This run uses the ASAP7 PDK with modified .lib files. The gates' delay, capacitance and power values were changed, so the results differ from those of the original ASAP7. The other PDK files (.lef, .gds, wire RC) are unchanged.

==> src/rtl/fnd_pkg.sv <==
// ---------------------------------------------------------------------------
// fnd_pkg -- shared constants and helpers for the 7-segment scan decoder.
//
// Contents:
//   SEG_*      active-low segment patterns {dp,g,f,e,d,c,b,a}
//   CODE_*     glyph codes reported on the digits output
//   AN_*       active-low anode one-hot patterns (bit0 = ones digit)
//   glyph_t    result of the segment lookup (code, undecodable, chase step)
//   helpers    anode classification, anode-to-slot, frame-to-binary
// ---------------------------------------------------------------------------
package fnd_pkg;

    // Numeric glyphs 0..9, indexed by the digit value.
    localparam logic [7:0] SEG_DIGIT [10] = '{
        8'hC0, 8'hF9, 8'hA4, 8'hB0, 8'h99,
        8'h92, 8'h82, 8'hF8, 8'h80, 8'h90
    };

    // Non-numeric glyphs that make up the marker frame.
    localparam logic [7:0] SEG_C    = 8'hC6;   // "C"
    localparam logic [7:0] SEG_EQ   = 8'hF6;   // top + bottom bars
    localparam logic [7:0] SEG_RBRK = 8'hF0;   // reversed "C"
    localparam logic [7:0] SEG_BLANK = 8'hFF;

    // Single lit segment a..f: the steps of a chase animation.
    localparam logic [7:0] SEG_ANIM [6] = '{
        8'hFE, 8'hFD, 8'hFB, 8'hF7, 8'hEF, 8'hDF
    };

    localparam logic [3:0] CODE_C    = 4'd12;
    localparam logic [3:0] CODE_EQ   = 4'd13;
    localparam logic [3:0] CODE_RBRK = 4'd15;
    localparam logic [3:0] CODE_BAD  = 4'hF;

    localparam logic [15:0] MARKER_DIGITS = {CODE_C, CODE_EQ, CODE_EQ, CODE_RBRK};
    localparam logic [13:0] MARKER_VALUE  = 14'd11111;

    localparam logic [3:0] AN_D1     = 4'b1110;
    localparam logic [3:0] AN_D10    = 4'b1101;
    localparam logic [3:0] AN_D100   = 4'b1011;
    localparam logic [3:0] AN_D1000  = 4'b0111;
    localparam logic [3:0] AN_BLANK  = 4'b1111;

    typedef struct packed {
        logic [3:0] code;
        logic       bad;
        logic       anim;
    } glyph_t;

    typedef enum logic [1:0] {
        AN_IDLE,     // no digit driven
        AN_SINGLE,   // exactly one digit driven
        AN_MULTI     // several digits driven at once: wiring/scan fault
    } an_class_e;

    function automatic an_class_e classify_an(input logic [3:0] an);
        if (an == AN_BLANK) begin
            return AN_IDLE;
        end else if ($onehot(~an)) begin
            return AN_SINGLE;
        end else begin
            return AN_MULTI;
        end
    endfunction

    function automatic logic [1:0] an_to_slot(input logic [3:0] an);
        case (an)
            AN_D10:   return 2'd1;
            AN_D100:  return 2'd2;
            AN_D1000: return 2'd3;
            default:  return 2'd0;
        endcase
    endfunction

    // d[3] is the thousands digit; every field is known to be 0..9 here.
    function automatic logic [13:0] frame_to_bin(input logic [3:0][3:0] d);
        return 14'(d[3]) * 14'd1000 + 14'(d[2]) * 14'd100
             + 14'(d[1]) * 14'd10   + 14'(d[0]);
    endfunction

endpackage

==> src/rtl/fnd_glyph_decode.sv <==
// ---------------------------------------------------------------------------
// fnd_glyph_decode -- purely combinational segment-pattern lookup.
//
// Ports:
//   seg   in  8  active-low segment lines {dp,g,f,e,d,c,b,a}
//   glyph out    {code, bad, anim}
//                 digits 0..9 -> code 0..9, C6/F6/F0 -> 12/13/15,
//                 single-segment chase steps -> anim=1,
//                 anything else -> code 4'hF with bad=1
// ---------------------------------------------------------------------------
module fnd_glyph_decode
    import fnd_pkg::*;
(
    input  logic [7:0] seg,
    output glyph_t     glyph
);

    logic [9:0] digit_hit;
    logic [5:0] anim_hit;

    genvar gi;
    generate
        for (gi = 0; gi < 10; gi++) begin : g_digit
            assign digit_hit[gi] = (seg == SEG_DIGIT[gi]);
        end
        for (gi = 0; gi < 6; gi++) begin : g_anim
            assign anim_hit[gi] = (seg == SEG_ANIM[gi]);
        end
    endgenerate

    always_comb begin
        glyph = '{code: CODE_BAD, bad: 1'b1, anim: 1'b0};
        for (int i = 0; i < 10; i++) begin
            if (digit_hit[i]) begin
                glyph.code = 4'(i);
                glyph.bad  = 1'b0;
            end
        end
        case (seg)
            SEG_C:    glyph = '{code: CODE_C,    bad: 1'b0, anim: 1'b0};
            SEG_EQ:   glyph = '{code: CODE_EQ,   bad: 1'b0, anim: 1'b0};
            SEG_RBRK: glyph = '{code: CODE_RBRK, bad: 1'b0, anim: 1'b0};
            default:  ;
        endcase
        // Chase steps carry no digit code; the slot logic never stores them.
        if (|anim_hit) begin
            glyph = '{code: CODE_BAD, bad: 1'b0, anim: 1'b1};
        end
    end

endmodule

==> src/rtl/fnd_scan_decoder.sv <==
// ---------------------------------------------------------------------------
// fnd_scan_decoder -- reconstructs the number shown on a 4-digit multiplexed
// 7-segment display by watching its anode and segment lines.
//
// Parameters:
//   STABLE_CYCLES   consecutive unchanged cycles of {an,seg} before sampling
//   TIMEOUT_CYCLES  cycles without a sample before the frame state is dropped
//
// Ports:
//   clk           in   1   system clock
//   reset_n       in   1   asynchronous active-low reset
//   an            in   4   active-low anodes, bit0 = ones digit
//   seg           in   8   active-low segments {dp,g,f,e,d,c,b,a}
//   value         out  14  binary value of the last good frame
//   digits        out  16  glyph codes of the last complete frame
//   frame_valid   out  1   last frame decodable and no timeout since
//   frame_strobe  out  1   one-cycle pulse per completed frame
//   marker        out  1   last frame was the C == ] marker
//   anim_detect   out  1   single-segment chase seen
//   err_glyph     out  1   sticky undecodable-glyph / multi-anode flag
// ---------------------------------------------------------------------------
module fnd_scan_decoder
    import fnd_pkg::*;
#(
    parameter int STABLE_CYCLES  = 4,
    parameter int TIMEOUT_CYCLES = 1_000_000
) (
    input  logic        clk,
    input  logic        reset_n,
    input  logic [3:0]  an,
    input  logic [7:0]  seg,
    output logic [13:0] value,
    output logic [15:0] digits,
    output logic        frame_valid,
    output logic        frame_strobe,
    output logic        marker,
    output logic        anim_detect,
    output logic        err_glyph
);

    localparam int STAB_W = $clog2(STABLE_CYCLES + 1);
    localparam int TO_W   = $clog2(TIMEOUT_CYCLES + 1);
    localparam logic [STAB_W-1:0] STAB_LAST = STAB_W'(STABLE_CYCLES - 1);
    localparam logic [STAB_W-1:0] STAB_FULL = STAB_W'(STABLE_CYCLES);
    localparam logic [TO_W-1:0]   TO_LAST   = TO_W'(TIMEOUT_CYCLES - 1);

    // ---------------- state ----------------
    logic [11:0]       scan_prev_reg;
    logic [STAB_W-1:0] stab_cnt_reg,  stab_cnt_next;
    logic [TO_W-1:0]   to_cnt_reg,    to_cnt_next;
    logic [3:0][3:0]   slot_code_reg, slot_code_next;
    logic [3:0]        slot_bad_reg,  slot_bad_next;
    logic [3:0]        seen_reg,      seen_next;
    logic [15:0]       digits_reg,    digits_next;
    logic [13:0]       value_reg,     value_next;
    logic              valid_reg,     valid_next;
    logic              strobe_reg,    strobe_next;
    logic              marker_reg,    marker_next;
    logic              anim_reg,      anim_next;
    logic              err_reg,       err_next;

    // ---------------- combinational helpers ----------------
    glyph_t     glyph;
    an_class_e  an_class;
    logic [1:0] slot_idx;
    logic       scan_same;
    logic       sample;
    logic       timeout;
    logic       frame_done;
    logic [3:0] slot_is_num;
    logic       frame_numeric;
    logic       frame_marker;

    fnd_glyph_decode u_glyph (
        .seg   (seg),
        .glyph (glyph)
    );

    assign an_class  = classify_an(an);
    assign slot_idx  = an_to_slot(an);
    assign scan_same = ({an, seg} == scan_prev_reg);
    // Fires exactly when the run of unchanged cycles reaches STABLE_CYCLES;
    // the counter then saturates, so a long steady digit samples only once.
    assign sample    = scan_same && (stab_cnt_reg == STAB_LAST);

    genvar gi;
    generate
        for (gi = 0; gi < 4; gi++) begin : g_slot
            assign slot_is_num[gi] = !slot_bad_reg[gi] && (slot_code_reg[gi] <= 4'd9);
        end
    endgenerate

    assign frame_numeric = &slot_is_num;
    assign frame_marker  = (slot_code_reg == MARKER_DIGITS) && (slot_bad_reg == 4'b0000);
    assign frame_done    = (seen_reg == 4'b1111);

    always_comb begin
        stab_cnt_next  = stab_cnt_reg;
        to_cnt_next    = to_cnt_reg + TO_W'(1);
        slot_code_next = slot_code_reg;
        slot_bad_next  = slot_bad_reg;
        seen_next      = seen_reg;
        digits_next    = digits_reg;
        value_next     = value_reg;
        valid_next     = valid_reg;
        strobe_next    = 1'b0;
        marker_next    = marker_reg;
        anim_next      = anim_reg;
        err_next       = err_reg;
        timeout        = 1'b0;

        // Stability run length.
        if (!scan_same) begin
            stab_cnt_next = '0;
        end else if (stab_cnt_reg != STAB_FULL) begin
            stab_cnt_next = stab_cnt_reg + STAB_W'(1);
        end

        // Idle watchdog; a sample in the same cycle always wins.
        if (sample) begin
            to_cnt_next = '0;
        end else if (to_cnt_reg == TO_LAST) begin
            to_cnt_next = '0;
            timeout     = 1'b1;
        end

        if (timeout) begin
            seen_next  = 4'b0000;
            valid_next = 1'b0;
            anim_next  = 1'b0;
        end

        // Frame completion is evaluated on the registered seen vector, so
        // outputs change one cycle after the fourth slot is filled.
        if (frame_done) begin
            seen_next   = 4'b0000;
            strobe_next = 1'b1;
            digits_next = slot_code_reg;
            if (frame_numeric) begin
                value_next  = frame_to_bin(slot_code_reg);
                valid_next  = 1'b1;
                marker_next = 1'b0;
                anim_next   = 1'b0;
                err_next    = 1'b0;
            end else if (frame_marker) begin
                value_next  = MARKER_VALUE;
                valid_next  = 1'b1;
                marker_next = 1'b1;
                err_next    = 1'b0;
            end else begin
                valid_next  = 1'b0;
                marker_next = 1'b0;
            end
        end

        // Handled last so a sample landing in the completion cycle opens the
        // next frame instead of being wiped by the seen clear above.
        if (sample) begin
            case (an_class)
                AN_MULTI: err_next = 1'b1;
                AN_SINGLE: begin
                    if (glyph.anim) begin
                        anim_next = 1'b1;
                    end else begin
                        slot_code_next[slot_idx] = glyph.code;
                        slot_bad_next[slot_idx]  = glyph.bad;
                        seen_next[slot_idx]      = 1'b1;
                        if (glyph.bad) begin
                            err_next = 1'b1;
                        end
                    end
                end
                default: ;
            endcase
        end
    end

    always_ff @(posedge clk or negedge reset_n) begin
        if (!reset_n) begin
            scan_prev_reg <= {AN_BLANK, SEG_BLANK};
            stab_cnt_reg  <= '0;
            to_cnt_reg    <= '0;
            slot_code_reg <= {4{CODE_BAD}};
            slot_bad_reg  <= 4'b0000;
            seen_reg      <= 4'b0000;
            digits_reg    <= 16'hFFFF;
            value_reg     <= '0;
            valid_reg     <= 1'b0;
            strobe_reg    <= 1'b0;
            marker_reg    <= 1'b0;
            anim_reg      <= 1'b0;
            err_reg       <= 1'b0;
        end else begin
            scan_prev_reg <= {an, seg};
            stab_cnt_reg  <= stab_cnt_next;
            to_cnt_reg    <= to_cnt_next;
            slot_code_reg <= slot_code_next;
            slot_bad_reg  <= slot_bad_next;
            seen_reg      <= seen_next;
            digits_reg    <= digits_next;
            value_reg     <= value_next;
            valid_reg     <= valid_next;
            strobe_reg    <= strobe_next;
            marker_reg    <= marker_next;
            anim_reg      <= anim_next;
            err_reg       <= err_next;
        end
    end

    assign value        = value_reg;
    assign digits       = digits_reg;
    assign frame_valid  = valid_reg;
    assign frame_strobe = strobe_reg;
    assign marker       = marker_reg;
    assign anim_detect  = anim_reg;
    assign err_glyph    = err_reg;

endmodule

==> config.mk <==
export PLATFORM = asap7
export DESIGN_NAME = fnd_scan_decoder
export DESIGN_NICKNAME = d
export VERILOG_FILES = /design/src/rtl/fnd_pkg.sv /design/src/rtl/fnd_glyph_decode.sv /design/src/rtl/fnd_scan_decoder.sv
export SDC_FILE = /design/constraint.sdc
export NUM_CORES = 1
export LEC_CHECK = 0
export BUFFER_PORTS_ARGS = -buffer_cell BUFx2_ASAP7_75t_R
export CORE_ASPECT_RATIO = 1.1
export CORE_MARGIN = 1.2
export CORE_UTILIZATION = 40
export CORNER = WC
export CTS_CLUSTER_DIAMETER = 5
export CTS_CLUSTER_SIZE = 16
export DETAILED_ROUTE_END_ITERATION = 10
export GPL_ROUTABILITY_DRIVEN = 0
export SETUP_SLACK_MARGIN = 40.0
export SYNTH_ARGS = -nofsm -noshare
export SYNTH_HDL_FRONTEND = slang
export SYNTH_SLANG_ARGS = --single-unit
export WC_NLDM_LIB_FILES = /design/modified/asap7sc7p5t_AO_RVT_SS_nldm_211120.lib /design/modified/asap7sc7p5t_INVBUF_RVT_SS_nldm_220122.lib /design/modified/asap7sc7p5t_OA_RVT_SS_nldm_211120.lib /design/modified/asap7sc7p5t_SIMPLE_RVT_SS_nldm_211120.lib /design/modified/asap7sc7p5t_SEQ_RVT_SS_nldm_220123.lib
==> constraint.sdc <==
# times in ps, capacitances in fF
create_clock -name clk -period 1490 [get_ports clk]
set_input_delay 149 -clock clk [delete_from_list [all_inputs] [get_ports clk]]
set_output_delay 149 -clock clk [all_outputs]
set_load 10 [all_outputs]
==> asap7_excerpts/config.mk <==
# Excerpt of asap7/config.mk
# A value set with ?= is a default, which the design's own settings replace.
export DONT_USE_CELLS          = *x1p*_ASAP7* *xp*_ASAP7*
export DONT_USE_CELLS          += SDF* ICG*
export IO_PLACER_H             ?= M4
export IO_PLACER_V             ?= M5
export PLACE_DENSITY ?= 0.60
export MIN_ROUTING_LAYER       ?= M2
export MIN_CLK_ROUTING_LAYER   ?= M4
export MAX_ROUTING_LAYER       ?= M7
==> asap7_excerpts/tech.lef <==
# Excerpt of asap7/lef/asap7_tech_1x_201209.lef
LAYER M2
  TYPE ROUTING ;
  DIRECTION HORIZONTAL ;
  WIDTH 0.018 ;
  PITCH 0.045 0.036 ;
END M2
LAYER M3
  TYPE ROUTING ;
  DIRECTION VERTICAL ;
  PITCH 0.036 ;
  WIDTH 0.018 ;
END M3
LAYER M4
  TYPE ROUTING ;
  DIRECTION HORIZONTAL ;
  PITCH 0.048 ;
  WIDTH 0.024 ;
END M4
LAYER M5
  TYPE ROUTING ;
  DIRECTION VERTICAL ;
  PITCH 0.048 ;
  WIDTH 0.024 ;
END M5
LAYER M6
  TYPE ROUTING ;
  DIRECTION HORIZONTAL ;
  PITCH 0.064 ;
  WIDTH 0.032 ;
END M6
LAYER M7
  TYPE ROUTING ;
  DIRECTION VERTICAL ;
  PITCH 0.064 ;
  WIDTH 0.032 ;
  TYPE ROUTING ;
  DIRECTION VERTICAL ;
END M7
# Excerpt of asap7/lef/asap7sc7p5t_28_R_1x_220121a.lef
SITE asap7sc7p5t
  CLASS CORE ;
  SIZE 0.054 BY 0.270 ;
END asap7sc7p5t
==> asap7_excerpts/setRC.tcl <==
# Excerpt of asap7/setRC.tcl
# kohm/um and fF/um, for estimates until the routed wires are extracted.
set_layer_rc -layer M2 -resistance 4.62311E-02 -capacitance 1.84542E-01
set_layer_rc -layer M3 -resistance 3.63251E-02 -capacitance 1.53955E-01
set_layer_rc -layer M4 -resistance 2.03083E-02 -capacitance 1.89434E-01
set_layer_rc -layer M5 -resistance 1.93005E-02 -capacitance 1.71593E-01
set_layer_rc -layer M6 -resistance 1.18619E-02 -capacitance 1.76146E-01
set_layer_rc -layer M7 -resistance 1.25311E-02 -capacitance 1.47030E-01
set_wire_rc -signal -resistance 3.23151E-02 -capacitance 1.73323E-01
set_wire_rc -clock -resistance 5.13971E-02 -capacitance 1.44549E-01
==> asap7_excerpts/modified/cells.lib <==
/* modified .lib (not the original values) */
/* Excerpt of the modified library that the flow read. Cells: for some kinds of gate, the type with
   the most instances after synthesis of the first run. Some cells of the worst setup path after
   layout of the first run are included. Some of that path's arcs have their delay table, with only
   the index points near the path's slews and loads. Where several tables fit an arc's edges, the
   slowest sets its delay; tables that set no delay on this path are left out. The other tables are
   samples, cut to their first index points. All files have the units and conditions of the first.
   Everything else is left out. */
/* /design/modified/asap7sc7p5t_AO_RVT_SS_nldm_211120.lib (modified) */
library (asap7sc7p5t_AO_RVT_SS_nldm_211120) {
  delay_model : table_lookup;
  capacitive_load_unit (1,ff);
  leakage_power_unit : "1pW";
  time_unit : "1ps";
  voltage_unit : "1V";
  nom_voltage : 0.63;
  lu_table_template (delay_template_7x7_x1) {
    variable_1 : input_net_transition;
    variable_2 : total_output_net_capacitance;
  }
  cell (AO21x1_ASAP7_75t_R) {
    area : 0.08748;
    leakage_power () {
      value : 2505.04;
    }
    pin (Y) {
      direction : output;
      function : "(A1 * A2) + (B)";
    }
    pin (A1) {
      direction : input;
      capacitance : 0.421895;
      rise_capacitance : 0.421895;
      fall_capacitance : 0.415789;
    }
    pin (A2) {
      direction : input;
      capacitance : 0.433167;
      rise_capacitance : 0.432971;
      fall_capacitance : 0.433167;
    }
    pin (B) {
      direction : input;
      capacitance : 0.433896;
      rise_capacitance : 0.43078;
      fall_capacitance : 0.433896;
    }
  }
  cell (AO32x1_ASAP7_75t_R) {
    area : 0.11664;
    pin (Y) {
      direction : output;
      function : "(A1 * A2 * A3) + (B1 * B2)";
      timing () {
        related_pin : "B1";
        timing_sense : positive_unate;
        timing_type : combinational;
        when : "(A1 * A2 * !A3 * B2)";
        cell_fall (delay_template_7x7_x1) {
          index_1 ("10, 20, 40");
          index_2 ("0.72, 1.44");
          values ( \
            "43.5939, 48.8593", \
            "46.2675, 51.5442", \
            "52.4547, 57.7129" \
          );
        }
      }
    }
    pin (A1) {
      direction : input;
      capacitance : 0.382922;
      rise_capacitance : 0.380567;
      fall_capacitance : 0.382922;
    }
    pin (A2) {
      direction : input;
      capacitance : 0.31394;
      rise_capacitance : 0.31394;
      fall_capacitance : 0.311741;
    }
    pin (A3) {
      direction : input;
      capacitance : 0.353546;
      rise_capacitance : 0.353546;
      fall_capacitance : 0.350414;
    }
    pin (B1) {
      direction : input;
      capacitance : 0.340621;
      rise_capacitance : 0.340621;
      fall_capacitance : 0.340429;
    }
    pin (B2) {
      direction : input;
      capacitance : 0.305937;
      rise_capacitance : 0.305937;
      fall_capacitance : 0.302501;
    }
  }
}
/* /design/modified/asap7sc7p5t_INVBUF_RVT_SS_nldm_220122.lib (modified) */
library (asap7sc7p5t_INVBUF_RVT_SS_nldm_211120) {
  lu_table_template (delay_template_7x7_x1) {
    variable_1 : input_net_transition;
    variable_2 : total_output_net_capacitance;
  }
  power_lut_template (power_template_7x7_x1) {
    variable_1 : input_transition_time;
    variable_2 : total_output_net_capacitance;
  }
  cell (BUFx2_ASAP7_75t_R) {
    area : 0.0729;
    leakage_power () {
      value : 4884.48;
    }
    pin (Y) {
      direction : output;
      function : "A";
      timing () {
        related_pin : "A";
        timing_sense : positive_unate;
        timing_type : combinational;
        cell_rise (delay_template_7x7_x1) {
          index_1 ("5, 10");
          index_2 ("1.44, 2.88");
          values ( \
            "25.6275, 31.19", \
            "27.6194, 33.2069" \
          );
        }
      }
      internal_power () {
        related_pin : "A";
        rise_power (power_template_7x7_x1) {
          index_1 ("5, 10");
          index_2 ("1.44, 2.88");
          values ( \
            "0.220464, 0.230505", \
            "0.217416, 0.227121" \
          );
        }
      }
    }
    pin (A) {
      direction : input;
      capacitance : 0.58754;
      rise_capacitance : 0.58754;
      fall_capacitance : 0.587395;
    }
  }
  cell (INVx1_ASAP7_75t_R) {
    area : 0.04374;
    leakage_power () {
      value : 1357.74;
    }
    pin (Y) {
      direction : output;
      function : "!A";
      timing () {
        related_pin : "A";
        timing_sense : negative_unate;
        timing_type : combinational;
        cell_fall (delay_template_7x7_x1) {
          index_1 ("160, 320");
          index_2 ("1.44, 2.88");
          values ( \
            "52.2051, 71.51", \
            "70.8049, 97.929" \
          );
        }
      }
    }
    pin (A) {
      direction : input;
      capacitance : 0.520889;
      rise_capacitance : 0.520889;
      fall_capacitance : 0.520301;
    }
  }
}
/* /design/modified/asap7sc7p5t_OA_RVT_SS_nldm_211120.lib (modified) */
library (asap7sc7p5t_OA_RVT_SS_nldm_211120) {
  lu_table_template (delay_template_7x7_x1) {
    variable_1 : input_net_transition;
    variable_2 : total_output_net_capacitance;
  }
  cell (OA211x2_ASAP7_75t_R) {
    area : 0.11664;
    pin (Y) {
      direction : output;
      function : "(A1 * B * C) + (A2 * B * C)";
      timing () {
        related_pin : "B";
        timing_sense : positive_unate;
        timing_type : combinational;
        when : "(A1 * A2 * C)";
        cell_fall (delay_template_7x7_x1) {
          index_1 ("10, 20");
          index_2 ("1.44, 2.88");
          values ( \
            "71.2233, 79.3784", \
            "75.4187, 83.5704" \
          );
        }
      }
    }
    pin (A1) {
      direction : input;
      capacitance : 0.36654;
      rise_capacitance : 0.364544;
      fall_capacitance : 0.36654;
    }
    pin (A2) {
      direction : input;
      capacitance : 0.389936;
      rise_capacitance : 0.389936;
      fall_capacitance : 0.389572;
    }
    pin (B) {
      direction : input;
      capacitance : 0.295603;
      rise_capacitance : 0.295603;
      fall_capacitance : 0.291547;
    }
    pin (C) {
      direction : input;
      capacitance : 0.303876;
      rise_capacitance : 0.303876;
      fall_capacitance : 0.298298;
    }
  }
  cell (OA21x2_ASAP7_75t_R) {
    area : 0.10206;
    leakage_power () {
      value : 5914.76;
    }
    pin (Y) {
      direction : output;
      function : "(A1 * B) + (A2 * B)";
    }
    pin (A1) {
      direction : input;
      capacitance : 0.415534;
      rise_capacitance : 0.411748;
      fall_capacitance : 0.415534;
    }
    pin (A2) {
      direction : input;
      capacitance : 0.439768;
      rise_capacitance : 0.439768;
      fall_capacitance : 0.439137;
    }
    pin (B) {
      direction : input;
      capacitance : 0.430602;
      rise_capacitance : 0.430602;
      fall_capacitance : 0.425693;
    }
  }
}
/* /design/modified/asap7sc7p5t_SIMPLE_RVT_SS_nldm_211120.lib (modified) */
library (asap7sc7p5t_SIMPLE_RVT_SS_nldm_211120) {
  lu_table_template (delay_template_7x7_x1) {
    variable_1 : input_net_transition;
    variable_2 : total_output_net_capacitance;
  }
  power_lut_template (power_template_7x7_x1) {
    variable_1 : input_transition_time;
    variable_2 : total_output_net_capacitance;
  }
  cell (AND2x2_ASAP7_75t_R) {
    area : 0.08748;
    pin (Y) {
      direction : output;
      function : "(A * B)";
      timing () {
        related_pin : "A";
        timing_sense : positive_unate;
        timing_type : combinational;
        cell_fall (delay_template_7x7_x1) {
          index_1 ("10, 20, 40, 80, 160, 320");
          index_2 ("1.44, 2.88");
          values ( \
            "41.3961, 47.6535", \
            "46.0726, 52.3447", \
            "55.851, 62.0997", \
            "71.8611, 78.4196", \
            "93.3909, 100.59", \
            "122.472, 130.577" \
          );
        }
      }
    }
    pin (A) {
      direction : input;
      capacitance : 0.478821;
      rise_capacitance : 0.478821;
      fall_capacitance : 0.467755;
    }
    pin (B) {
      direction : input;
      capacitance : 0.524715;
      rise_capacitance : 0.52418;
      fall_capacitance : 0.524715;
    }
  }
  cell (AND3x1_ASAP7_75t_R) {
    area : 0.08748;
    leakage_power () {
      value : 2020.45;
    }
    pin (Y) {
      direction : output;
      function : "(A * B * C)";
    }
    pin (A) {
      direction : input;
      capacitance : 0.587075;
      rise_capacitance : 0.585339;
      fall_capacitance : 0.587075;
    }
    pin (B) {
      direction : input;
      capacitance : 0.546912;
      rise_capacitance : 0.546912;
      fall_capacitance : 0.537123;
    }
    pin (C) {
      direction : input;
      capacitance : 0.546067;
      rise_capacitance : 0.546067;
      fall_capacitance : 0.534386;
    }
  }
  cell (FAx1_ASAP7_75t_R) {
    area : 0.20412;
    leakage_power () {
      value : 3736.29;
    }
    pin (CON) {
      direction : output;
      function : "(!A * !B) + (!A * !CI) + (!B * !CI)";
    }
    pin (SN) {
      direction : output;
      function : "(A * B * !CI) + (A * !B * CI) + (!A * B * CI) + (!A * !B * !CI)";
      timing () {
        related_pin : "A";
        timing_sense : positive_unate;
        timing_type : combinational;
        when : "(!B * CI)";
        cell_rise (delay_template_7x7_x1) {
          index_1 ("10, 20, 40, 80");
          index_2 ("2.88, 5.76");
          values ( \
            "107.835, 183.697", \
            "110.727, 186.563", \
            "115.887, 191.907", \
            "125.306, 201.859" \
          );
        }
      }
    }
    pin (A) {
      direction : input;
      capacitance : 1.98408;
      rise_capacitance : 1.98408;
      fall_capacitance : 1.98018;
    }
    pin (B) {
      direction : input;
      capacitance : 2.17093;
      rise_capacitance : 2.16973;
      fall_capacitance : 2.17093;
    }
    pin (CI) {
      direction : input;
      capacitance : 1.6474;
      rise_capacitance : 1.64197;
      fall_capacitance : 1.6474;
    }
  }
  cell (NAND2x1_ASAP7_75t_R) {
    area : 0.08748;
    leakage_power () {
      value : 1468.66;
    }
    pin (Y) {
      direction : output;
      function : "(!A) + (!B)";
      timing () {
        related_pin : "A";
        timing_sense : negative_unate;
        timing_type : combinational;
        cell_rise (delay_template_7x7_x1) {
          index_1 ("5, 10");
          index_2 ("0.72, 1.44");
          values ( \
            "16.3039, 21.4736", \
            "18.0948, 23.3089" \
          );
        }
      }
    }
    pin (A) {
      direction : input;
      capacitance : 0.943397;
      rise_capacitance : 0.943397;
      fall_capacitance : 0.910268;
    }
    pin (B) {
      direction : input;
      capacitance : 0.942933;
      rise_capacitance : 0.942839;
      fall_capacitance : 0.942933;
    }
  }
  cell (NOR2x1_ASAP7_75t_R) {
    area : 0.08748;
    leakage_power () {
      value : 2137;
    }
    pin (Y) {
      direction : output;
      function : "(!A * !B)";
      timing () {
        related_pin : "A";
        timing_sense : negative_unate;
        timing_type : combinational;
        cell_rise (delay_template_7x7_x1) {
          index_1 ("5, 10, 20");
          index_2 ("0.72, 1.44");
          values ( \
            "22.3115, 29.7517", \
            "24.9229, 32.4182", \
            "29.4435, 36.9949" \
          );
        }
      }
    }
    pin (A) {
      direction : input;
      capacitance : 0.817978;
      rise_capacitance : 0.79439;
      fall_capacitance : 0.817978;
    }
    pin (B) {
      direction : input;
      capacitance : 0.831419;
      rise_capacitance : 0.831419;
      fall_capacitance : 0.82992;
    }
  }
  cell (OR2x2_ASAP7_75t_R) {
    area : 0.08748;
    pin (Y) {
      direction : output;
      function : "(A) + (B)";
      timing () {
        related_pin : "B";
        timing_sense : positive_unate;
        timing_type : combinational;
        cell_fall (delay_template_7x7_x1) {
          index_1 ("5, 10, 20, 40");
          index_2 ("1.44, 2.88");
          values ( \
            "37.1584, 42.7279", \
            "38.4897, 44.0773", \
            "41.5105, 47.1112", \
            "48.1887, 53.7451" \
          );
        }
      }
    }
    pin (A) {
      direction : input;
      capacitance : 0.520337;
      rise_capacitance : 0.511107;
      fall_capacitance : 0.520337;
    }
    pin (B) {
      direction : input;
      capacitance : 0.535503;
      rise_capacitance : 0.535503;
      fall_capacitance : 0.534397;
    }
  }
  cell (OR3x1_ASAP7_75t_R) {
    area : 0.08748;
    leakage_power () {
      value : 2307.34;
    }
    pin (Y) {
      direction : output;
      function : "(A) + (B) + (C)";
    }
    pin (A) {
      direction : input;
      capacitance : 0.604097;
      rise_capacitance : 0.604097;
      fall_capacitance : 0.603283;
    }
    pin (B) {
      direction : input;
      capacitance : 0.561993;
      rise_capacitance : 0.55474;
      fall_capacitance : 0.561993;
    }
    pin (C) {
      direction : input;
      capacitance : 0.562566;
      rise_capacitance : 0.552739;
      fall_capacitance : 0.562566;
    }
  }
  cell (TIEHIx1_ASAP7_75t_R) {
    area : 0.04374;
    leakage_power () {
      value : 1.95234;
    }
    pin (H) {
      direction : output;
      function : "1";
    }
  }
  cell (XNOR2x2_ASAP7_75t_R) {
    area : 0.16038;
    pin (Y) {
      direction : output;
      function : "(A * B) + (!A * !B)";
      timing () {
        related_pin : "A";
        timing_sense : negative_unate;
        timing_type : combinational;
        when : "!B";
        cell_fall (delay_template_7x7_x1) {
          index_1 ("160, 320");
          index_2 ("2.88, 5.76");
          values ( \
            "112.647, 124.006", \
            "136.631, 148.022" \
          );
        }
      }
    }
    pin (A) {
      direction : input;
      capacitance : 0.820994;
      rise_capacitance : 0.820253;
      fall_capacitance : 0.820994;
    }
    pin (B) {
      direction : input;
      capacitance : 0.7815;
      rise_capacitance : 0.7815;
      fall_capacitance : 0.70402;
    }
  }
  cell (XOR2x2_ASAP7_75t_R) {
    area : 0.16038;
    leakage_power () {
      value : 4147.33;
    }
    pin (Y) {
      direction : output;
      function : "(A * !B) + (!A * B)";
      internal_power () {
        related_pin : "B";
        when : "!A";
        rise_power (power_template_7x7_x1) {
          index_1 ("5, 10, 20");
          index_2 ("1.44, 2.88, 5.76");
          values ( \
            "0.14871, 0.153259, 0.158371", \
            "0.147797, 0.152162, 0.157316", \
            "0.146563, 0.150755, 0.15581" \
          );
        }
      }
    }
    pin (A) {
      direction : input;
      capacitance : 0.771002;
      rise_capacitance : 0.712991;
      fall_capacitance : 0.771002;
    }
    pin (B) {
      direction : input;
      capacitance : 0.820052;
      rise_capacitance : 0.820052;
      fall_capacitance : 0.812768;
    }
  }
}
/* /design/modified/asap7sc7p5t_SEQ_RVT_SS_nldm_220123.lib (modified) */
library (asap7sc7p5t_SEQ_RVT_SS_nldm_220123) {
  lu_table_template (delay_template_7x7) {
    variable_1 : input_net_transition;
    variable_2 : total_output_net_capacitance;
  }
  power_lut_template (passive_power_template_7x1) {
    variable_1 : input_transition_time;
  }
  cell (DFFASRHQNx1_ASAP7_75t_R) {
    area : 0.37908;
    leakage_power () {
      value : 7528.25;
    }
    pin (QN) {
      direction : output;
      function : "IQN";
      timing () {
        related_pin : "CLK";
        timing_sense : non_unate;
        timing_type : rising_edge;
        cell_rise (delay_template_7x7) {
          index_1 ("20, 40, 80");
          index_2 ("5.76, 11.52");
          values ( \
            "171.139, 224.284", \
            "180.629, 233.859", \
            "195.565, 248.781" \
          );
        }
      }
    }
    pin (CLK) {
      direction : input;
      capacitance : 0.416623;
      rise_capacitance : 0.416623;
      fall_capacitance : 0.41606;
      internal_power () {
        when : "(!D * !RESETN * !SETN * !QN)";
        rise_power (passive_power_template_7x1) {
          index_1 ("5, 10");
          values ( \
            "0.29293, 0.29076" \
          );
        }
      }
    }
    pin (D) {
      direction : input;
      capacitance : 0.506699;
      rise_capacitance : 0.506699;
      fall_capacitance : 0.500825;
    }
    pin (RESETN) {
      direction : input;
      capacitance : 0.675864;
      rise_capacitance : 0.675864;
      fall_capacitance : 0.673023;
    }
    pin (SETN) {
      direction : input;
      capacitance : 0.985354;
      rise_capacitance : 0.985354;
      fall_capacitance : 0.984864;
    }
    ff (IQN,IQNN) {
      clear : "!SETN";
      clocked_on : "CLK";
      next_state : "!D";
      preset : "!RESETN";
    }
  }
}
Results with the modified .lib:
After elaboration in Yosys (flattened, before gate mapping)
Cells that the tools add are included.
{ "totals": {"reg_bits": 94, "latch_bits": 0, "mem_bits_rw": 0, "rom_bits": 0, "inputBits": 14, "output_inout_bits": 35, "n_memories": 0} }
{ "classes": {"addsub": 8, "multipliers": 3, "div": 0, "order_cmp": 6, "n_eq_ne": 33, "shift": 0, "n_mux": 53, "n_bitwise": 3, "n_reduce_logical": 18} }
{ "op_table": {"columns": ["cell", "n"], "rows": [
  ["$eq A8 B8 Y1 const B", 19],
  ["$mux W5", 10],
  ["$mux W20", 2],
  ["$mux W14", 2],
  ["$mux W4", 6],
  ["$mux W1", 21],
  ["$add A20 B1 Y20 const B", 1],
  ["$eq A20 B20 Y1 const B", 1],
  ["$pmux W6 S3", 1],
  ["$bwmux W16", 1],
  ["$eq A16 B16 Y1 const B", 1],
  ["$eq A4 B4 Y1 const B", 4],
  ["$le A4 B4 Y1 const B", 4],
  ["$add A14 B11 Y14", 1],
  ["$add A14 B4 Y14", 1],
  ["$add A14 B8 Y14", 1],
  ["$eq A12 B12 Y1", 1],
  ["$mul A4 B7 Y11 const B", 1],
  ["$mul A4 B5 Y9 const B", 1],
  ["$demux W4 S2", 1],
  ["$logic_and A1 B1 Y1", 7],
  ["$mul A4 B3 Y7 const B", 1],
  ["$mux W3", 2],
  ["$mux W6", 1],
  ["27 further kinds", 33]
]} }

Depth between registers and ports, before layout
Gate-level depths: netlist of the first run.
{ "depth": {"ltp_word": 17, "ltp_mapped": 17, "ltp_nobuf": 15} }

By module
From an unflattened synthesis of the first run, not the netlist that was laid out.
{ "unflattened": {"hier_cells": 674, "hier_area_um2": 90.994} }
{ "by_module_without_submodules": {"columns": ["mod", "instances", "cells_each", "area_each_um2", "seq_area_each_um2"], "rows": [
  ["fnd_scan_decoder", 1, 612, 84.797, 35.634],
  ["fnd_glyph_decode", 1, 62, 6.196, 0.000]
]} }

Least setup slack after synthesis of the first run
OpenSTA, ideal clock, no wires.
{ "synth_path": {"path_kind": "register to register", "startpoint": "register slot_code_reg[12] in the netlist's numbering", "endpoint": "register value_reg[11] (netlist: value[11])", "arrival_time_ps": 1048.9, "required_ps": 1444.2, "setup_slack_ps": 395.3, "stages_incl_launch_ff": 17, "path_buffers": 2, "period_less_slack_ps": 1094.7, "cell_sequence": "DFFASRHQNx1 > BUFx2 > INVx1 > AND2x2 > XNOR2x2 > FAx1 > XNOR2x2 > AND2x2 > OA22x2 > OA222x2 > MAJx2 > OR2x2 > AO221x1 > OA211x2 > XNOR2x1 > OA22x2 > BUFx2"} }
{ "synth_between": {"elab_chain_len": 5, "elab_cells_between_ends": 12} }
{ "synth_lines": {"columns": ["item", "line", "source"], "rows": [
  ["start: declaration", "fnd_scan_decoder.sv:51", "logic [3:0][3:0] slot_code_reg, slot_code_next;"],
  ["start signal: assignment", "fnd_scan_decoder.sv:183", "slot_code_reg <= {4{CODE_BAD}};"],
  ["start signal: assignment", "fnd_scan_decoder.sv:197", "slot_code_reg <= slot_code_next;"],
  ["$mul A4 B7 Y11 / $le A4 B4 Y1 (equally long branches)", "fnd_pkg.sv:77, fnd_scan_decoder.sv:89", null],
  ["$add A14 B11 Y14 / $logic_and A1 B1 Y1 (equally long branches)", "fnd_pkg.sv:77, fnd_scan_decoder.sv:89", null],
  ["$add A14 B8 Y14 / $reduce_and A4 Y1 (equally long branches)", "fnd_pkg.sv:78, fnd_scan_decoder.sv:93", null],
  ["$add A14 B4 Y14 / $reduce_bool A2 Y1 (equally long branches)", null, null],
  ["$mux W14 / $reduce_and A2 Y1 (equally long branches)", null, null],
  ["end signal: assignment", "fnd_scan_decoder.sv:201", "value_reg <= value_next;"],
  ["end: declaration", "fnd_scan_decoder.sv:55", "logic [13:0] value_reg, value_next;"]
]} }
Several ways; a longest one is shown, not always the timed one.
A chain may end at the register's enable or synchronous reset.

Worst setup path in the final report of the first run
{ "layout_path": {"startpoint": "register slot_code_reg[12] in the netlist's numbering", "endpoint": "register value_reg[13] (netlist: value[13])"} }
The elaborated chain is that of the path after synthesis.

The excerpt's cells in the synthesized netlist of the first run
{ "synth_cell_usage": {"columns": ["cell_type", "n", "area_um2"], "rows": [
  ["DFFASRHQNx1", 94, 35.634],
  ["INVx1", 76, 3.324],
  ["BUFx2", 70, 5.103],
  ["AO21x1", 45, 3.937],
  ["OA21x2", 42, 4.287],
  ["AND3x1", 39, 3.412],
  ["NAND2x1", 38, 3.324],
  ["XOR2x2", 30, 4.811],
  ["AND2x2", 24, 2.100],
  ["XNOR2x2", 22, 3.528],
  ["OR3x1", 20, 1.750],
  ["NOR2x1", 17, 1.487],
  ["OR2x2", 16, 1.400],
  ["FAx1", 8, 1.633],
  ["OA211x2", 7, 0.816],
  ["AO32x1", 4, 0.467],
  ["TIEHIx1", 1, 0.044],
  ["other types (21)", 92, 11.343],
  ["total", 645, 88.399]
]} }

Cell delays on the worst setup path of the routed design of the first run
Extracted parasitics: loads include the wires, and delays are computed at the effective capacitance, not at the whole load.
{ "layout_launch": {"path_kind": "register to register", "launch_clk_at_ps": 102.1} }
{ "layout_path_arcs": {"columns": ["cell_type", "arc", "edges", "wire_delay_in_ps", "input_slew_ps", "fanout", "output_load_fF", "arc_delay_ps", "out_arrival_ps"], "rows": [
  ["DFFASRHQNx1", "CLK -> QN", "rise -> rise", 0.0, 43.0, 13, 10.56, 225.7, 327.8],
  ["INVx1", "A -> Y", "rise -> fall", 0.5, 238.0, 3, 2.05, 71.1, 399.4],
  ["AND2x2", "A -> Y", "fall -> fall", 0.0, 84.2, 1, 0.77, 69.9, 469.3],
  ["XNOR2x2", "B -> Y", "fall -> rise", 0.1, 19.6, 1, 2.00, 61.3, 530.7],
  ["FAx1", "A -> SN", "rise -> rise", 0.1, 29.7, 5, 3.49, 128.8, 659.6],
  ["XNOR2x2", "A -> Y", "rise -> fall", 0.6, 167.9, 5, 3.09, 114.5, 774.7],
  ["AND2x2", "A -> Y", "fall -> fall", 0.4, 39.0, 1, 0.46, 51.1, 826.2],
  ["OA22x2", "B1 -> Y", "fall -> fall", 0.0, 14.6, 2, 1.05, 53.0, 879.2],
  ["OA222x2", "C1 -> Y", "fall -> fall", 0.1, 21.6, 1, 1.44, 69.2, 948.4],
  ["MAJx2", "C -> Y", "fall -> fall", 0.2, 32.8, 1, 0.91, 45.1, 993.7],
  ["OR2x2", "B -> Y", "fall -> fall", 0.1, 16.7, 2, 0.99, 38.7, 1032.5],
  ["AO221x1", "A1 -> Y", "fall -> fall", 0.1, 16.1, 1, 0.41, 44.0, 1076.6],
  ["OA211x2", "B -> Y", "fall -> fall", 0.0, 16.1, 2, 1.88, 76.2, 1152.8],
  ["AO32x1", "B1 -> Y", "fall -> fall", 0.1, 34.7, 1, 1.00, 52.9, 1205.8],
  ["AOI21x1", "B -> Y", "fall -> rise", 0.1, 24.4, 1, 0.63, 20.0, 1225.9]
]} }
{ "layout_path_end": {"arrival_time_ps": 1225.9, "required_ps": 1553.4, "setup_slack_ps": 327.4} }

Results with the modified .lib:
==> impl_metrics.csv, run 1 <==
group,metric,value,unit
floorplanning,die-area,298,um2
clocking,cts_buffers,9,
timing,setup_tns,0,ps
yosys,synth_area_leader_cell,"DFFASRHQNx1",
timing,clock_skew,7.29,ps
setup_path,reg2reg_depth,14,
yosys,netlist_area,88.4,um2
setup_path,rrSetupSlack,327,ps
power,comb_power_share,8.4,%
yosys,ys_seq_area_share,40.3,%
power,switching_share,24.4,%
route,drcViolationCount,0,
clocking,clk_path_buf_depth,2,
power,p_sw,25.3,uW
setup_path,crit_path_start,"slot_code_reg[12]$_DFFE_PN1P_",
timing,clock.fmax,860,MHz
finish,multi_input_area,44.1,um2
global_routing,first_global_vias,5403,
power,p_leak,2.07,uW
global_routing,grt-ovfl-total,0,
finish,largest_reg_flops,20,
global_routing,grt_first_pass_wirelength,2.61,mm
route,dr.pass1.iters,4,
floorplanning,fp.dieH,18.0,um
floorplanning,core,217,um2
yosys,synth_fa_ha_area_share,2.74,%
setup_path,cp.arrival,1226,ps
power,ir_drop,0.512,mV
yosys,synth_area_leaders,"DFFASRHQNx1 40%, BUFx2 5.8%, XOR2x2 5.4%",
setup_path,r2r_end,"value[13]$_DFFE_PN0P_",
global_routing,grt_use_total,6.57,%
run,drv_cap,0,
worst_hold_path,hp-class,"input port to async pin",
power,power_density,1070,nW/um2
clocking,h-tree-depth,3,
place,place.port_buffers,48,
power,seqPwrFrac,48.5,%
timing,rsz0062_at_grt,"false",
setup_path,cp_max_fo,13,
place,dp_hpwl,1.23,mm
yosys,ys.flop_type,"DFFASRHQNx1",
setup_path,reg2reg_from,"slot_code_reg[12]$_DFFE_PN1P_",
floorplanning,pin_count,49,
route,wirelength,1.61,mm
power,pwr-share-clk,43.1,%
clocking,ctsResizeCount,0,
setup_path,start_kind,"register",
route,num_vias,5671,
route,vias_per_cell,6.69,
finish,drive_gt1_share,30.2,%
finish,syn_to_final_growth,9.30,%
yosys,yosysUniqueCellTypes,38,
timing,hold_viol_final,0,
setup_path,critPathRequiredTime,1553,ps
yosys,synth_top_area_share,40.3,%
timing,holdWs,42.2,ps
yosys,synth_seq_cells,94,
floorplanning,die_w,16.6,um
finish,final_cell_mix,"94 x DFFASRHQNx1, 94 x TIEHIx1, 77 x INVx1, 49 x BUFx2, 45 x AO21x1",
yosys,syn_avg_cell_area,0.137,um2
timing,worst_slew_pin_slew,257,ps
yosys,synth_comb_area_leader,"simple AND/OR/NAND/NOR gates",
timing,period_needed,1163,ps
route,antenna_left,0,
global_routing,grt_max_degree,51,
setup_path,endpoint,"value[13]$_DFFE_PN0P_",
finish,fillers,1092,
timing,setup_viol,0,
clocking,cts_hold_buf,0,
setup_path,criticalPathCategory,"register to register",
clocking,clkTransAtPathRegs,45,ps
clocking,clockRootBuffer,"BUFx4",
yosys,ys_async_sr_fraction,100,%
floorplanning,num_rows,57,
yosys,synth-xor-area-share,9.83,%
finish,diodes,0,
timing,fin_crit_sh,78.0,%
clocking,cts_tree,"done",
clocking,clk_latency,104,ps
yosys,synth-compound-area-share,17.5,%
yosys,synth.yosys.warnings,1,
power,internal-power,76.2,uW
yosys,netlist_instances,645,
finish,final_nets,751,
timing,slew_viol_final,0,
finish,regArea,35.6,um2
yosys,yosys.area_share.simple,19.8,%
setup_path,end_kind,"register",
floorplanning,start_util,40.8,%
timing,maxSlewHeadroom,19.7,%
route,wire_per_inst,1.90,um
clocking,clock_sink_count,94,
run_status,outcome,"completed",
route,drt_first_iter_violations,137,
clocking,cts_setup_buffers,0,
==> metrics by stage <==
step | std cells | setup WS (ps) | utilization, % | area, um2 | power [uW]
after floorplan | 738 | 395 | - | 92.5 | 57.9
after global placement | 832 | 366 | 43.5 | 94.4 | 60.5
after detailed placement | 832 | 337 | 43.5 | 94.4 | 60.6
after CTS | 848 | 329 | 44.5 | 96.6 | 104
after global routing | 848 | 296 | 44.5 | 96.6 | 107
final | 848 | 327 | 44.5 | 96.6 | 104
==> cells in the mapped netlist, drive strengths merged, types with 3 or more instances <==
cell       count
OA211          7
AO32           4
AO21          45
FA             8
OR4           14
AOI22          5
OR5            3
XNOR2         24
DFFASRHQN     94
XOR2          30
OAI21         16
BUF           71
MAJ            6
AND2          24
AND4          13
AND3          39
NOR2          17
OR3           20
AOI21          7
INV           77
NAND2         38
OA22           5
AND5           4
OR2           16
AO22           4
OA21          42
==> metal layers <==
layer  wire, um  vias to the layer above  GRT usage, %
M3          873                      266          14.7
M4          104                       37          1.36
M1            -                     2172             -
M7            0                        -             0
M6            0                        0             0
M5           37                        0          1.81
M2          597                     3196          13.9
==> cell type report <==
type / count / area share [%]
clock buffer: 12 / 1.52
clock inverter: 4 / 0.800
inverter: 77 / 3.50
multi-input combinational: 402 / 45.7
sequential: 94 / 36.9
tap: 114 / 3.44
tie: 94 / 4.26
timing repair buffer: 51 / 3.91
==> kinds of logic after synthesis <==
| group | count (synthesis) |
|---|---|
| compound gates | 143 |
| xor+xnor | 54 |
| fa+ha+maj | 14 |
| buf+inv | 148 |
| flops | 94 |
| other cells | 1 |
| simple gates | 191 |
==> power groups by stage <==
stage / Combinational (uW) / Sequential, uW / Clock (uW)
floorplan: 5.99 / 51.9 / 0
global placement: 8.56 / 51.9 / 0
detailed placement: 8.65 / 51.9 / 0
CTS: 8.65 / 50.2 / 45.5
global route: 9.22 / 50.2 / 47.2
finish: 8.67 / 50.2 / 44.7
==> critical path, stage by stage (launching register included) <==
cell         delay [ps]
DFFASRHQNx1         226
INVx1                71
AND2x2               70
XNOR2x2              61
FAx1                129
XNOR2x2             115
AND2x2               51
OA22x2               53
OA222x2              69
MAJx2                45
OR2x2                39
AO221x1              44
OA211x2              76
AO32x1               53
AOI21x1              20
==> worst min-delay path by stage <==
stage	depth (start not counted)	slack (ps)	endpoint
after floorplan	0	90	digits[0]$_DFFE_PN1P_
after global placement	1	105	slot_bad_reg[0]$_DFFE_PN0P_
after detailed placement	1	107	value[6]$_DFFE_PN0P_
after CTS	1	39	scan_prev_reg[6]$_DFF_PN1_
after global routing	1	36	scan_prev_reg[9]$_DFF_PN1_
final	1	42	value[10]$_DFFE_PN0P_
Note: power is estimated with default switching activity, not from simulation.
==> inputs of run 2 (changes only) <==
--- a/config.mk
+++ b/config.mk
@@ -5,6 +5,7 @@
 export SDC_FILE = /design/constraint.sdc
 export NUM_CORES = 1
 export LEC_CHECK = 0
+export ABC_AREA = 1
 export BUFFER_PORTS_ARGS = -buffer_cell BUFx2_ASAP7_75t_R
 export CORE_ASPECT_RATIO = 1.1
 export CORE_MARGIN = 1.2
==> constraint.sdc (replaced) <==
# times in ps, capacitances in fF
create_clock -name clk -period 1210 [get_ports clk]
set_input_delay 121 -clock clk [delete_from_list [all_inputs] [get_ports clk]]
set_output_delay 121 -clock clk [all_outputs]
set_load 10 [all_outputs]
Results with the modified .lib:
==> run 2 against run 1 <==
Clock-buffer cell count did not move. Area after synthesis grew 11%. Global-route usage grew 0.52 points. Clock power increased by 37%. Synthesized cell count increased by 22%. Hold slack worse by 32 ps. Final cell count rose by 21%. First-iteration DRC count fell by 12%. Register-to-register slack got worse by 86 ps. Worst setup slack worse by 86 ps. Routed wire length rose by 15%. Non-clock buffer count rose by 2. Critical path type unchanged. Largest power group is now clock. Highest routed layer unchanged.
==> impl_metrics.csv, run 2 <==
group,metric,value,unit
clocking,cts_tree,"done",
setup_path,slowest_stage,"DFFASRHQNx1",
floorplanning,fp.dieH,18.9,um
setup_path,critPathRequiredTime,1284,ps
yosys,synth.yosys.warnings,1,
setup_path,r2r_end,"value[12]$_DFFE_PN0P_",
run,drv_cap,0,
place,place.port_buffers,48,
timing,fin_ws,241,ps
setup_path,rrSetupSlack,241,ps
yosys,synth_area_leaders,"DFFASRHQNx1 36%, NAND2x1 8.3%, INVx1 6.9%",
power,p_leak,2.27,uW
timing,maxSlewHeadroom,24.0,%
route,drcViolationCount,0,
power,ir_drop,0.587,mV
finish,fin_cells,1026,
setup_path,reg2reg_depth,18,
clocking,cts_buffers,9,
finish,syn_to_final_growth,10.9,%
finish,final_nets,923,
finish,diodes,0,
route,vias_per_cell,6.45,
timing,clock.fmax,1030,MHz
yosys,ys_top_cells_by_count,"155 x INVx1, 94 x DFFASRHQNx1, 94 x NAND2x1",
setup_path,criticalPathCategory,"register to register",
setup_path,start_kind,"register",
floorplanning,start_util,40.8,%
clocking,ctsResizeCount,0,
worst_hold_path,worstHoldPathCells,1,
route,drt_first_iter_violations,121,
yosys,synth_seq_cells,94,
setup_path,critical-path-top-delay-family,"simple AND/OR/NAND/NOR gates",
place,dp_hpwl,1.47,mm
yosys,syn_avg_cell_area,0.125,um2
timing,rsz0062_at_grt,"false",
floorplanning,die-area,328,um2
place,dp_slack,245,ps
yosys,netlist_instances,787,
setup_path,cpMostUsedCell,"AOI21x1",
clocking,clkTransAtPathRegs,50,ps
yosys,ys_async_sr_fraction,100,%
yosys,ys_seq_area_share,36.2,%
yosys,synth_top_area_share,36.2,%
clocking,h-tree-depth,3,
setup_path,reg2reg_from,"slot_code_reg[9]$_DFFE_PN1P_",
finish,fin_area,109,um2
global_routing,grt_max_degree,67,
clocking,clock_sink_count,94,
setup_path,cp_max_fo,11,
run_status,outcome,"completed",
floorplanning,die_w,17.4,um
timing,worst_slew_pin_slew,243,ps
floorplanning,core,241,um2
setup_path,cp.buffers_inverters,4,
clocking,clk_latency,107,ps
clocking,clockRootBuffer,"BUFx4",
timing,fin_crit_sh,80.1,%
finish,final_util,45.3,%
clocking,clk_path_buf_depth,2,
floorplanning,pin_count,49,
global_routing,grt_use_total,7.09,%
timing,slew_viol_final,0,
yosys,yosysMostFrequentCell,"INVx1",
yosys,ys.flop_type,"DFFASRHQNx1",
timing,clock_skew,9.30,ps
place,dpl.cell_count,1008,
floorplanning,num_rows,60,
timing,setup_viol,0,
global_routing,grt_first_pass_wirelength,3.04,mm
route,antenna_left,0,
route,dr.pass1.iters,2,
route,wirelength,1.85,mm
clocking,cts_hold_buf,0,
setup_path,end_kind,"register",
finish,drive_gt1_share,18.1,%
yosys,yosysUniqueCellTypes,37,
yosys,netlist_area,98.6,um2
timing,setup_tns,0,ps
yosys,synth_area_leader_cell,"DFFASRHQNx1",
setup_path,cp.arrival,1043,ps
setup_path,worstPathCellList,"INVx2 > OR3x1 > INVx1 > AO21x1 > XOR2x2 > FAx1 > OR2x2 > NAND2x1 > AND2x2 > INVx1 > AO21x1 > AOI21x1 > AOI21x1 > NAND2x1 > OAI21x1 > AOI21x1 > AOI21x1 > INVx1",
finish,final_cell_mix,"155 x INVx1, 94 x NAND2x1, 94 x DFFASRHQNx1, 94 x TIEHIx1, 55 x AOI21x1",
timing,hold_viol_final,0,
clocking,cts_setup_buffers,0,
finish,largest_reg_flops,20,
worst_hold_path,min_to,"scan_prev_reg[4]$_DFF_PN1_",
global_routing,first_global_vias,6133,
finish,layout_commonest_cell,"INVx1",
worst_hold_path,hold_start,"seg[4]",
route,wire_per_inst,1.80,um
place,dpl_cell_area,106,um2
timing,period_needed,969,ps
setup_path,slowest_delay,203,ps
power,power_density,1210,nW/um2
global_routing,grt-ovfl-total,0,
route,num_vias,6622,
finish,fillers,1296,
worst_hold_path,hp-class,"input port to register",
==> run 2: worst max path at each step <==
stage / start / to / slack, ps / cells past startpoint
after floorplan: slot_code_reg[9]$_DFFE_PN1P_ / value[10]$_DFFE_PN0P_ / 285 / 18
after global placement: slot_code_reg[9]$_DFFE_PN1P_ / value[12]$_DFFE_PN0P_ / 261 / 18
after detailed placement: slot_code_reg[9]$_DFFE_PN1P_ / value[12]$_DFFE_PN0P_ / 245 / 18
after CTS: slot_code_reg[9]$_DFFE_PN1P_ / value[12]$_DFFE_PN0P_ / 238 / 18
after global routing: slot_code_reg[9]$_DFFE_PN1P_ / value[12]$_DFFE_PN0P_ / 194 / 18
final: slot_code_reg[9]$_DFFE_PN1P_ / value[12]$_DFFE_PN0P_ / 241 / 18
==> run 2: metrics by stage <==
step | power (uW) | hold slack [ps]
2_1_floorplan | 69.3 | 62.3
3_3_place_gp | 73.1 | 107
3_5_place_dp | 73.1 | 108
4_1_cts | 134 | 1.78
5_1_grt | 137 | 2.41
6_report | 133 | 10.3
==> run 2: kinds of logic (layout without fill, tap and decap cells) <==
kind of cell | count (synthesis) | in the layout | synth area share [%]
AND/OR/NAND/NOR | 262 | 262 | 25.0
buffers and inverters | 208 | 234 | 11.0
AO/OA/AOI/OAI | 181 | 181 | 20.9
flip-flops | 94 | 94 | 36.2
XOR/XNOR | 31 | 31 | 5.06
adder cells (fa/ha/maj) | 10 | 10 | 1.92
other | 1 | 94 | 0.0444
==> run 2: worst register-to-register path, stage delays in order, from the launching register on <==
cell         delay (ps)
DFFASRHQNx1         203
INVx2                90
OR3x1                67
INVx1                21
AO21x1               27
XOR2x2               58
FAx1                115
OR2x2                57
NAND2x1              29
AND2x2               50
INVx1                13
AO21x1               33
AOI21x1              31
AOI21x1              33
NAND2x1              28
OAI21x1              23
AOI21x1              23
AOI21x1              19
INVx1                17
==> run 2: power breakdown <==
| group | switching (uW) | internal, uW | total, uW |
|---|---|---|---|
| clock | 28.0 | 33.3 | 61.4 |
| sequential | 0.237 | 58.8 | 59.4 |
| combinational | 6.47 | 3.45 | 11.7 |
==> run 2: layout make-up <==
| cell class | instances | area (um2) | area share, % |
|---|---|---|---|
| clock inverter | 4 | 1.08 | 0.987 |
| tie | 94 | 4.11 | 3.76 |
| sequential | 94 | 35.6 | 32.6 |
| inverter | 165 | 7.39 | 6.76 |
| multi-input combinational | 484 | 52.1 | 47.7 |
| clock buffer | 12 | 1.59 | 1.45 |
| tap | 120 | 3.50 | 3.20 |
| timing repair buffer | 53 | 3.91 | 3.58 |
==> run 2: layer usage <==
layer	share of wire [%]	wire length, um	up-vias	global-route usage (%)
M2	40	743	3740	16.2
M1	-	-	2621	-
M6	0	0	0	0
M4	5.2	96	37	1.43
M5	2.2	41	0	1.88
M7	0	0	-	0
M3	52	966	224	14.9
==> inputs of run 3 (changes only) <==
==> constraint.sdc (replaced) <==
# times in ps, capacitances in fF
create_clock -name clk -period 844 [get_ports clk]
set_input_delay 84.4 -clock clk [delete_from_list [all_inputs] [get_ports clk]]
set_output_delay 84.4 -clock clk [all_outputs]
set_load 10 [all_outputs]
Results with the modified .lib:
==> run 3 against run 2 <==
Non-clock buffer count up 62. Routed wire length down 0.60%. Design area up 4.1%. Critical path depth down 1. Critical path type unchanged. Largest power group is now registers.
==> impl_metrics.csv, run 3 (synthesis gave the netlist of run 2 again) <==
group,metric,value,unit
run_status,outcome,"completed",
setup_path,cp_max_fo,4,
finish,multi_input_area,52.3,um2
floorplanning,die-area,328,um2
place,dp_hpwl,1.45,mm
floorplanning,fp.dieH,18.9,um
finish,final_cell_mix,"151 x INVx1, 104 x BUFx2, 94 x DFFASRHQNx1, 94 x TIEHIx1, 92 x NAND2x1",
setup_path,reg2reg_from,"slot_code_reg[7]$_DFFE_PN1P_",
finish,regArea,35.6,um2
finish,fillers,1334,
floorplanning,num_rows,60,
floorplanning,core,241,um2
timing,clock.fmax,1200,MHz
timing,rsz0062_at_grt,"true",
finish,syn_to_final_growth,15.5,%
finish,drive_gt1_share,24.2,%
finish,diodes,0,
setup_path,reg2reg_depth,17,
place,dpl_cell_area,108,um2
setup_path,slowest_delay,143,ps
clocking,clock_sink_count,94,
route,antenna_left,0,
setup_path,start_kind,"register",
finish,final_nets,985,
setup_path,critical-path-top-delay-family,"XOR/XNOR gates",
timing,holdWs,5.69,ps
timing,period_needed,833,ps
setup_path,crit_path_start,"slot_code_reg[7]$_DFFE_PN1P_",
setup_path,crit_cells,17,
route,vias_per_cell,6.27,
clocking,h-tree-depth,3,
finish,largest_reg_flops,20,
global_routing,grt_first_pass_wirelength,3.07,mm
clocking,clk_path_buf_depth,2,
finish,final_util,47.1,%
clocking,clockRootBuffer,"BUFx4",
setup_path,r2r_end,"value[11]$_DFFE_PN0P_",
power,p_leak,2.56,uW
finish,fin_area,114,um2
worst_hold_path,hp-class,"input port to register",
setup_path,slowest_stage,"DFFASRHQNx1",
global_routing,grt-ovfl-total,0,
finish,fin_cells,1088,
route,drcViolationCount,0,
timing,setup_tns,0,ps
worst_hold_path,hold_start,"seg[3]",
floorplanning,start_util,40.8,%
setup_path,worstPathCellList,"INVx2 > NAND2x2 > NAND2x1 > XOR2x2 > FAx1 > XOR2x2 > INVx2 > FAx1 > INVx1 > OAI21x1 > AOI21x1 > AOI21x1 > OAI21x1 > NAND2x1 > NAND2x1 > OR2x2 > AOI21x1",
setup_path,criticalPathCategory,"register to register",
timing,maxSlewHeadroom,22.1,%
timing,setup_viol,0,
timing,fin_crit_sh,98.7,%
route,num_vias,6826,
clocking,cts_tree,"done",
setup_path,cp.arrival,902,ps
route,dr.pass1.iters,3,
finish,layout_commonest_cell,"INVx1",
run,drv_cap,0,
setup_path,rrSetupSlack,11,ps
setup_path,cp.buffers_inverters,3,
clocking,clk_latency,106,ps
clocking,cts_buffers,9,
place,dpl.cell_count,1033,
setup_path,endpoint,"value[11]$_DFFE_PN0P_",
timing,worst_slew_pin_slew,249,ps
route,wire_per_inst,1.69,um
setup_path,end_kind,"register",
floorplanning,die_w,17.4,um
timing,slew_viol_final,0,
global_routing,first_global_vias,6185,
timing,clock_skew,10.3,ps
clocking,clkTransAtPathRegs,46,ps
setup_path,critPathRequiredTime,913,ps
timing,hold_viol_final,0,
global_routing,grt_max_degree,61,
floorplanning,pin_count,49,
route,drt_first_iter_violations,102,
global_routing,grt_use_total,6.99,%
power,power_density,1610,nW/um2
place,place.port_buffers,48,
route,wirelength,1.84,mm
power,ir_drop,0.854,mV
run 3: changes by cell type in the layout (fill, tap and decap cells not counted), sizes merged:
cell,previous run,this run
BUF,65,126
INV,166,169
CKINVDC,3,1
run 3: cell type report:
cell class	count	share of cell area, %
inverters	165	6.57
well taps	120	3.07
tie cells	94	3.61
flip-flops and latches	94	31.3
clock buffers	11	1.27
multi-input cells	484	46.0
clock inverters	5	0.551
repair buffers	115	7.66
run 3: through the flow:
step,setup WS (ps),total power (uW)
finish,10.9,183
global route,-28.7,188
CTS,4.14,184
detailed placement,-3.27,104
global placement,3.40,104
floorplan,-74.6,98.4
run 3: where the power goes:
| part | internal [uW] | switching [uW] |
|---|---|---|
| Clock | 42.5 | 36.9 |
| Combinational | 6.43 | 9.62 |
| Sequential | 84.3 | 0.348 |
| Total | 133 | 46.9 |
run 3: worst min path at each step:
| stage | to | slack [ps] | cells after the start |
|---|---|---|---|
| 2_1_floorplan | digits[0]$_DFFE_PN1P_ | 26 | 0 |
| 3_3_place_gp | scan_prev_reg[6]$_DFF_PN1_ | 97 | 1 |
| 3_5_place_dp | scan_prev_reg[6]$_DFF_PN1_ | 97 | 1 |
| 4_1_cts | scan_prev_reg[4]$_DFF_PN1_ | 0.5 | 2 |
| 5_1_grt | scan_prev_reg[3]$_DFF_PN1_ | 0.6 | 2 |
| 6_report | scan_prev_reg[3]$_DFF_PN1_ | 6 | 2 |
run 3: what timing repair did:
| item | 4_1_cts | 5_1_grt |
|---|---|---|
| setup buffers | 8 | 10 |
| hold endpoints to repair | 56 | 5 |
| hold buffers | 16 | 5 |
| gates resized for setup | 7 | 7 |
| endpoints found under the setup margin | 6 | 7 |
| pin swaps | 11 | 14 |
run 3: layer usage:
metal  global-route usage (%)  wire length (um)  vias to the layer above  share of wire (%)
M7                          0                 0                        -                  0
M2                       17.3               778                     3785                 42
M5                       1.46                35                        0                1.9
M4                       1.48               117                       33                6.4
M6                          0                 0                        0                  0
M3                       13.9               905                      263                 49
M1                          -                 -                     2745                  -
